--- config.mk ---
export PLATFORM = ihp-sg13g2
export DESIGN_NAME = uart_rx
export DESIGN_NICKNAME = d
export VERILOG_FILES = /design/src/rtl/uart_pkg.sv /design/src/rtl/uart_sync.sv /design/src/rtl/uart_rx.sv
export SDC_FILE = /design/constraint.sdc
export NUM_CORES = 1
export LEC_CHECK = 0
export BUFFER_PORTS_ARGS = -buffer_cell sg13g2_buf_2
export CAP_MARGIN = 20
export CORE_MARGIN = 20
export CORE_UTILIZATION = 42
export CTS_CLUSTER_SIZE = 4
export DETAILED_ROUTE_END_ITERATION = 8
export PLACE_DENSITY = 0.7
export SLEW_MARGIN = 20
export SYNTH_ARGS = -nofsm -noshare
export SYNTH_HDL_FRONTEND = slang
export SYNTH_HIERARCHICAL = 1
export SYNTH_SLANG_ARGS = --single-unit
--- constraint.sdc ---
create_clock -name clk -period 1.55 [get_ports clk]
set_input_delay 0.465 -clock clk [delete_from_list [all_inputs] [get_ports clk]]
set_output_delay 0.465 -clock clk [all_outputs]
set_load 0.01 [all_outputs]
--- src/rtl/uart_pkg.sv ---
// rtl/uart_pkg.sv - shared UART types, constants and bit-period helper
package uart_pkg;

  localparam int DATA_BITS   = 8;
  localparam int DEF_CLKFREQ = 12000000;
  localparam int DEF_BAUD    = 115200;

  typedef enum logic [2:0] {
    IDLE   = 3'd0,
    START  = 3'd1,
    DATA   = 3'd2,
    PARITY = 3'd3,
    STOP   = 3'd4,
    BRK    = 3'd5
  } state_e;

  // Clocks per bit; integer division, so baud error is the caller's concern.
  function automatic int calc_cpb(input int clkfreq, input int baud);
    return clkfreq / baud;
  endfunction

endpackage

--- src/rtl/uart_sync.sv ---
// rtl/uart_sync.sv - two-flop synchroniser for an asynchronous input pin
module uart_sync #(
  parameter logic RST_VAL = 1'b1
) (
  input  logic clk,
  input  logic rst_n,
  input  logic i_d,
  output logic o_q
);

  logic r_q1;
  logic r_q2;

  always_ff @(posedge clk or negedge rst_n) begin
    if (!rst_n) begin
      r_q1 <= RST_VAL;
      r_q2 <= RST_VAL;
    end else begin
      r_q1 <= i_d;
      r_q2 <= r_q1;
    end
  end

  assign o_q = r_q2;

endmodule

--- src/rtl/uart_rx.sv ---
// rtl/uart_rx.sv - 8N1 UART receiver with framing error and break hold-off
// Optional parity bit and parity_err when UART_RX_PARITY_EN is defined.
module uart_rx
  import uart_pkg::*;
#(
  parameter int CLKFREQ = DEF_CLKFREQ,
  parameter int BAUD    = DEF_BAUD
`ifdef UART_RX_PARITY_EN
  ,
  parameter logic PARITY_ODD = 1'b0
`endif
) (
  input  logic       clk,
  input  logic       rst_n,
  input  logic       rx,
  output logic [7:0] data,
  output logic       valid,
  output logic       frame_err,
  output logic       parity_err,
  output logic       busy
);

  localparam int CPB  = calc_cpb(CLKFREQ, BAUD);
  localparam int HALF = CPB / 2;
  localparam int TW   = $clog2(CPB);
  localparam int IW   = $clog2(DATA_BITS);

  localparam logic [TW-1:0] HALF_LAST = TW'(HALF - 1);
  localparam logic [TW-1:0] BIT_LAST  = TW'(CPB - 1);
  localparam logic [IW-1:0] IDX_LAST  = IW'(DATA_BITS - 1);

  localparam logic [2:0] S_IDLE   = IDLE;
  localparam logic [2:0] S_START  = START;
  localparam logic [2:0] S_DATA   = DATA;
  localparam logic [2:0] S_PARITY = PARITY;
  localparam logic [2:0] S_STOP   = STOP;
  localparam logic [2:0] S_BRK    = BRK;

`ifdef UART_RX_PARITY_EN
  localparam logic [2:0] S_AFTER_DATA = S_PARITY;
`else
  localparam logic [2:0] S_AFTER_DATA = S_STOP;
`endif

  logic                 w_rx_s;
  logic                 w_half;
  logic                 w_bit_end;
  logic [2:0]           r_state;
  logic [TW-1:0]        r_timer;
  logic [IW-1:0]        r_bit_idx;
  logic [DATA_BITS-1:0] r_shift;
  logic [7:0]           r_data;
  logic                 r_valid;
  logic                 r_frame_err;

  uart_sync #(
    .RST_VAL(1'b1)
  ) u_sync (
    .clk  (clk),
    .rst_n(rst_n),
    .i_d  (rx),
    .o_q  (w_rx_s)
  );

  assign w_half    = (r_timer == HALF_LAST);
  assign w_bit_end = (r_timer == BIT_LAST);

`ifdef UART_RX_PARITY_EN
  logic r_par_bit;
  logic r_parity_err;
  logic w_par_bad;

  assign w_par_bad  = ((^r_shift) ^ PARITY_ODD) != r_par_bit;
  assign parity_err = r_parity_err;

  always_ff @(posedge clk or negedge rst_n) begin
    if (!rst_n) begin
      r_par_bit    <= 1'b0;
      r_parity_err <= 1'b0;
    end else begin
      r_parity_err <= 1'b0;
      if (w_bit_end && r_state == S_PARITY) begin
        r_par_bit <= w_rx_s;
      end
      // Reported on the stop-bit decision cycle, alongside any frame_err.
      if (w_bit_end && r_state == S_STOP) begin
        r_parity_err <= w_par_bad;
      end
    end
  end
`else
  logic w_par_bad;

  assign w_par_bad  = 1'b0;
  assign parity_err = 1'b0;
`endif

  always_ff @(posedge clk or negedge rst_n) begin
    if (!rst_n) begin
      r_state     <= S_IDLE;
      r_timer     <= '0;
      r_bit_idx   <= '0;
      r_shift     <= '0;
      r_data      <= 8'h00;
      r_valid     <= 1'b0;
      r_frame_err <= 1'b0;
    end else begin
      r_valid     <= 1'b0;
      r_frame_err <= 1'b0;
      case (r_state)
        S_IDLE: begin
          r_timer <= '0;
          if (!w_rx_s) begin
            r_state <= S_START;
          end
        end
        S_START: begin
          // Mid-start-bit check rejects glitches shorter than half a bit.
          if (w_half) begin
            r_timer   <= '0;
            r_bit_idx <= '0;
            r_state   <= w_rx_s ? S_IDLE : S_DATA;
          end else begin
            r_timer <= r_timer + 1'b1;
          end
        end
        S_DATA: begin
          if (w_bit_end) begin
            r_timer   <= '0;
            r_shift   <= {w_rx_s, r_shift[DATA_BITS-1:1]};
            r_bit_idx <= r_bit_idx + 1'b1;
            if (r_bit_idx == IDX_LAST) begin
              r_state <= S_AFTER_DATA;
            end
          end else begin
            r_timer <= r_timer + 1'b1;
          end
        end
`ifdef UART_RX_PARITY_EN
        S_PARITY: begin
          if (w_bit_end) begin
            r_timer <= '0;
            r_state <= S_STOP;
          end else begin
            r_timer <= r_timer + 1'b1;
          end
        end
`endif
        S_STOP: begin
          if (w_bit_end) begin
            r_timer <= '0;
            if (w_rx_s) begin
              if (!w_par_bad) begin
                r_data  <= r_shift;
                r_valid <= 1'b1;
              end
              r_state <= S_IDLE;
            end else begin
              r_frame_err <= 1'b1;
              r_state     <= S_BRK;
            end
          end else begin
            r_timer <= r_timer + 1'b1;
          end
        end
        S_BRK: begin
          // Hold off until the line releases so a break is not seen as starts.
          if (w_rx_s) begin
            r_state <= S_IDLE;
          end
        end
        default: begin
          r_state <= S_IDLE;
        end
      endcase
    end
  end

  assign data      = r_data;
  assign valid     = r_valid;
  assign frame_err = r_frame_err;
  assign busy      = (r_state != S_IDLE);

endmodule

==> impl_metrics.json, run 1 <==
{
  "htreeDepth": 3,
  "syn-num-nets": 156,
  "layout-drive-gt1-share_pct": 15.5,
  "skew_ns": 0.00508,
  "ios": 15,
  "power_frac_clock_pct": 19.3,
  "syn_inst": 153,
  "max_slew.worst_pin.slew_ns": 0.242,
  "end_kind": "register",
  "cts-root-buf": "buf_4",
  "drc": 0,
  "maxCapViolCount": 0,
  "switchingPower_w": 0.000547,
  "metal3_usage_pct": 6.83,
  "setup_tns_ns": 0,
  "hpwlAfterDp_um": 3240,
  "grt_pass1_wl_um": 7200,
  "hold_class": "reg -> reg",
  "ys_seq_area_share_pct": 56.1,
  "drv_fanout": 0,
  "crit_type": "reg -> reg",
  "pwr-share-seq_pct": 58.9,
  "start_util_pct": 44.0,
  "setup_viol": 0,
  "status": "finished, final reports clean",
  "final_common_cell": "dfrbpq_1",
  "clock_latency_ns": 0.22,
  "routed_via_density": 6.19,
  "fmaxAchievable_mhz": 684,
  "grt_use_total_pct": 4.28,
  "drt-total-wl_um": 4440,
  "timing_hold_violations_final": 0,
  "path_clk_slew_ns": 0.04,
  "drtAntennaViolNets": 0,
  "core_area_sq_um": 6550,
  "metal2_usage_pct": 10.8,
  "slowest_delay_ns": 0.25,
  "critPathRequiredTime_ns": 1.66,
  "utilization_pct": 48.7,
  "grt_setup_unrepaired": "no",
  "period_needed_ns": 1.46,
  "p_comb_share_pct": 21.8,
  "maxSlewHeadroom_pct": 90.3,
  "regToRegEndpoint": "r_state[1]",
  "cp-start-kind": "register",
  "worstPathArrival_ns": 1.57,
  "grt_max_degree": 9,
  "synth_area_sq_um": 2880,
  "syn2layout_area_growth_pct": 10.8,
  "cts_setup_buffers": 0,
  "ys_types": 28,
  "cellPowerDensity_nw_per_um2": 704,
  "dpl.cell_count": 170,
  "cts_tree": "done",
  "gr-max-usage-layer": "Metal2",
  "cts_buffers": 9,
  "dieArea_sq_um": 15100,
  "portBuffers": 13,
  "drt_iter0_drc": 60,
  "cts-resized-gates": 0,
  "fin_crit_sh_pct": 94.3,
  "p_leak_nw": 224,
  "cts.path.max_buffers": 2,
  "layout_common_cells": "33 x dfrbpq_1, 19 x mux2_1, 15 x buf_2, 14 x inv_1, 11 x buf_1",
  "n_tap_cell": 0,
  "place.gp.congestion": 0.500,
  "rrSetupSlack_ns": 0.09,
  "postSynthAreaPerCell_sq_um": 18.8,
  "antenna_found_initial": 0,
  "rows": 21,
  "cts_hold_buf": 0,
  "hold_end": "u_sync/o_q",
  "vdd_drop_max_v": 0.00520,
  "avgRoutedWirePerCell_um": 23.8,
  "grt.overflow.total": 0,
  "switching_share_pct": 24.3,
  "vias": 1157,
  "cts_num_sinks": 33,
  "ys_warn_count": 4,
  "antenna_cells": 0,
  "crit_chain": "and3_2, nand4_1, buf_2, a22oi_1, nand4_1, buf_2, mux2_1",
  "die-height_um": 123,
  "slowest_stage": "dfrbpq_1",
  "p_int_w": 0.00170,
  "holdPathStages": 0,
  "holdCritStartpoint": "u_sync/r_q1",
  "final_nets": 185,
  "ff2ff_path_depth": 7,
  "gr-usage-metal4_pct": 0,
  "slew_viol_final": 0,
  "r2r_start": "r_timer[0]",
  "ys_ff_latch": 33,
  "grt_pass1_vias": 1208,
  "die_w_um": 123,
  "firstDrtPassIters": 4,
  "cp_max_fo": 7,
  "finalNonFillerCells": 187
}
how the worst max path moves through the flow:
| stage | start | end | slack, ns | cells after the start |
|---|---|---|---|---|
| 2_1_floorplan | r_timer[0] | r_state[1] | 0.33 | 6 |
| 3_3_place_gp | r_timer[0] | r_state[1] | 0.15 | 6 |
| 3_5_place_dp | r_timer[0] | r_state[1] | 0.08 | 6 |
| 4_1_cts | r_timer[0] | r_state[0] | 0.07 | 6 |
| 5_1_grt | r_timer[0] | r_state[0] | 0.001 | 7 |
| 6_report | r_timer[0] | r_state[1] | 0.09 | 7 |
layout make-up:
| type | count | area, sq um |
|---|---|---|
| clock buffer | 9 | 131 |
| clock inverter | 7 | 38.1 |
| fill | 382 | 3360 |
| inverter | 10 | 59.9 |
| multi-input combinational | 101 | 1120 |
| sequential | 33 | 1620 |
| tie | 1 | 7.26 |
| timing repair buffer | 26 | 216 |
per-stage QoR:
stage | setup slack [ns] | hold WS, ns | instance area [sq um] | total power [W]
2_1_floorplan | 0.328 | 0.184 | 2880 | 0.00170
5_1_grt | 0.00128 | 0.210 | 3190 | 0.00235
4_1_cts | 0.0687 | 0.208 | 3180 | 0.00224
3_5_place_dp | 0.0805 | 0.190 | 3010 | 0.00180
3_3_place_gp | 0.147 | 0.188 | 3010 | 0.00178
6_report | 0.0882 | 0.204 | 3190 | 0.00225
worst max-delay path, delay by kind of cell, from the launching register on:
| family | cells | cell delay (ns) |
|---|---|---|
| simple gates | 3 | 0.52 |
| buf+inv | 2 | 0.27 |
| flops | 1 | 0.25 |
| compound gates | 1 | 0.17 |
| mux | 1 | 0.13 |
routing by layer:
layer	part of all wire, %	vias up	wire, um
Metal4	0.86	0	38
Metal5	0	-	0
Metal1	-	617	-
Metal2	55	528	2450
Metal3	44	12	1960
synthesized netlist by cell type:
library cell / instances / share of area [%]
buf_4: 2 / 1.0
or4_1: 1 / 0.50
nor4_1: 1 / 0.38
nor3_1: 5 / 1.6
nand2b_2: 1 / 0.50
or2_1: 1 / 0.31
and2_1: 7 / 2.2
a21oi_1: 9 / 2.8
nor2b_1: 3 / 0.94
and3_2: 1 / 0.44
tielo: 1 / 0.25
inv_1: 7 / 1.3
nand3_1: 6 / 1.9
nand2b_1: 2 / 0.63
nor2_1: 10 / 2.5
xnor2_1: 1 / 0.50
a21o_1: 1 / 0.44
nand2_1: 10 / 2.5
and4_1: 1 / 0.50
xor2_1: 4 / 2.0
nand4_1: 5 / 1.9
buf_1: 5 / 1.3
inv_2: 3 / 0.76
mux2_1: 19 / 12
o21ai_1: 8 / 2.5
dfrbpq_1: 33 / 56
a22oi_1: 5 / 1.9
buf_2: 1 / 0.31
power groups by stage:
stage	clock network, W	logic [W]	registers, W
6_report	0.000435	0.000489	0.00132
2_1_floorplan	0	0.000388	0.00131
3_3_place_gp	0	0.000450	0.00133
4_1_cts	0.000450	0.000466	0.00132
3_5_place_dp	0	0.000463	0.00134
5_1_grt	0.000485	0.000532	0.00133
state kept, by name, indices dropped and copies added (netlist names):
register,cells
r_state,3
data,8
r_timer,7
valid,1
u_sync/r_q1,1
r_shift,8
frame_err,1
r_bit_idx,3
u_sync/o_q,1
logic make-up (layout without fill, tap and decap cells):
kind of cell	count (synthesis)	in the layout	share of synthesized area, %
other	1	1	0.252
muxes	19	19	12.0
DFF	33	33	56.1
buffers and inverters	18	52	4.66
AOI/OAI and AO/OA	23	23	7.68
xor gates and xnor gates	5	5	2.52
and+or+nand+nor	54	54	16.8
(Power assumes the default switching activity.)
==> run 2: changes to the inputs <==
--- a/config.mk
+++ b/config.mk
@@ -12,7 +12,6 @@
 export CTS_CLUSTER_SIZE = 4
 export DETAILED_ROUTE_END_ITERATION = 8
 export PLACE_DENSITY = 0.7
-export SLEW_MARGIN = 20
 export SYNTH_ARGS = -nofsm -noshare
 export SYNTH_HDL_FRONTEND = slang
 export SYNTH_HIERARCHICAL = 1
==> constraint.sdc (replaced) <==
create_clock -name clk -period 1.5 [get_ports clk]
set_input_delay 0.45 -clock clk [delete_from_list [all_inputs] [get_ports clk]]
set_output_delay 0.45 -clock clk [all_outputs]
set_load 0.01 [all_outputs]
==> impl_metrics.json, run 2 (synthesis gave the netlist of run 1 again) <==
{
  "rrSetupSlack_ns": 0.14,
  "crit_end": "r_state[0]",
  "grt_pass1_wl_um": 7150,
  "grt_pass1_vias": 1171,
  "fmaxAchievable_mhz": 733,
  "cts_setup_buffers": 0,
  "drtAntennaViolNets": 0,
  "cts-resized-gates": 0,
  "final_nets": 186,
  "portBuffers": 13,
  "period_needed_ns": 1.36,
  "fillCellCount": 370,
  "hpwlAfterDp_um": 3380,
  "core_area_sq_um": 6550,
  "rows": 21,
  "setup_viol": 0,
  "syn2layout_area_growth_pct": 11.1,
  "status": "finished, final reports clean",
  "maxCapViolCount": 0,
  "ff2ff_path_depth": 7,
  "critPathRequiredTime_ns": 1.60,
  "grt_setup_unrepaired": "no",
  "cp_num_cells": 7,
  "maxSlewHeadroom_pct": 90.2,
  "cts_hold_buf": 0,
  "drt_iter0_drc": 48,
  "gr-max-usage-layer": "Metal2",
  "grt.overflow.total": 0,
  "antenna_found_initial": 0,
  "cp_max_fo": 7,
  "final_common_cell": "dfrbpq_1",
  "drv_fanout": 0,
  "worstPathArrival_ns": 1.46,
  "hold_class": "reg -> reg",
  "antenna_cells": 0,
  "p_leak_nw": 226,
  "cts_buffers": 9,
  "crit_top_cell": "nand4_1",
  "ios": 15,
  "metal2_usage_pct": 10.9,
  "clock_latency_ns": 0.22,
  "slowest_delay_ns": 0.24,
  "vdd_drop_max_v": 0.00559,
  "p_total_w": 0.00231,
  "htreeDepth": 3,
  "drt-total-wl_um": 4550,
  "cts-root-buf": "buf_4",
  "timing_hold_violations_final": 0,
  "fin_crit_sh_pct": 91.0,
  "cp_top_family": "simple AND/OR/NAND/NOR gates",
  "setup_tns_ns": 0,
  "avgRoutedWirePerCell_um": 24.2,
  "cp_num_buf_inv": 2,
  "end_kind": "register",
  "place.gp.congestion": 0.512,
  "path_clk_slew_ns": 0.04,
  "gr-usage-metal4_pct": 0.0618,
  "start_util_pct": 44.0,
  "regToRegEndpoint": "r_state[0]",
  "slew_viol_final": 0,
  "layout_common_cells": "33 x dfrbpq_1, 19 x mux2_1, 16 x buf_2, 14 x inv_1, 11 x buf_1",
  "crit_chain": "and3_2, nand4_1, buf_2, buf_1, nand2_1, nand4_1, mux2_1",
  "metal3_usage_pct": 6.69,
  "grt_max_degree": 9,
  "n_tap_cell": 0,
  "vias": 1164,
  "cts.path.max_buffers": 2,
  "routed_via_density": 6.19,
  "cp-start-kind": "register",
  "die-height_um": 123,
  "skew_ns": 0.00709,
  "grt_use_total_pct": 4.28,
  "holdPathStages": 0,
  "cellPowerDensity_nw_per_um2": 722,
  "cts_num_sinks": 33,
  "drc": 0,
  "max_slew.worst_pin.slew_ns": 0.245,
  "startpoint": "r_timer[0]",
  "layout-drive-gt1-share_pct": 16.0,
  "cts_tree": "done",
  "crit_type": "reg -> reg",
  "firstDrtPassIters": 4,
  "dieArea_sq_um": 15100,
  "r2r_start": "r_timer[0]",
  "die_w_um": 123,
  "slowest_stage": "dfrbpq_1"
}
[run 2: worst min-delay path by stage]
stage                 from          to  slack (ns)
6_report       u_sync/r_q1  u_sync/o_q        0.20
3_3_place_gp   u_sync/r_q1  u_sync/o_q        0.18
2_1_floorplan  u_sync/r_q1  u_sync/o_q        0.18
4_1_cts        u_sync/r_q1  u_sync/o_q        0.20
5_1_grt        u_sync/r_q1  u_sync/o_q        0.20
3_5_place_dp   u_sync/r_q1  u_sync/o_q        0.19
[run 2: area by class of cell]
class,instances,area (sq um),area share (%)
multi-input combinational,101,1120,35.1
clock inverter,7,38.1,1.19
sequential,33,1620,50.5
clock buffer,9,131,4.08
tie,1,7.26,0.227
inverter,10,59.9,1.87
timing repair buffer,27,225,7.03
[run 2: per-stage QoR]
step	worst slack (ns)	instances	cell area [sq um]	hold slack, ns	util [%]
final	0.135	188	3200	0.195	48.8
after global routing	0.0573	188	3200	0.198	48.8
after CTS	0.0455	186	3180	0.196	48.6
after detailed placement	0.0611	170	3020	0.186	46.0
after global placement	0.172	170	3020	0.184	46.0
after floorplan	0.278	153	2880	0.184	-
[run 2: per-layer routing]
metal   vias to the layer above  wire length (um)
Metal5                        -                 0
Metal4                        0               163
Metal3                       34              1980
Metal2                      509              2410
Metal1                      621                 -
[run 2: where the power goes]
| part | total [W] | switching (W) | internal [W] |
|---|---|---|---|
| registers | 0.00136 | 0.0000594 | 0.00130 |
| logic | 0.000502 | 0.000287 | 0.000215 |
| clock network | 0.000448 | 0.000215 | 0.000233 |
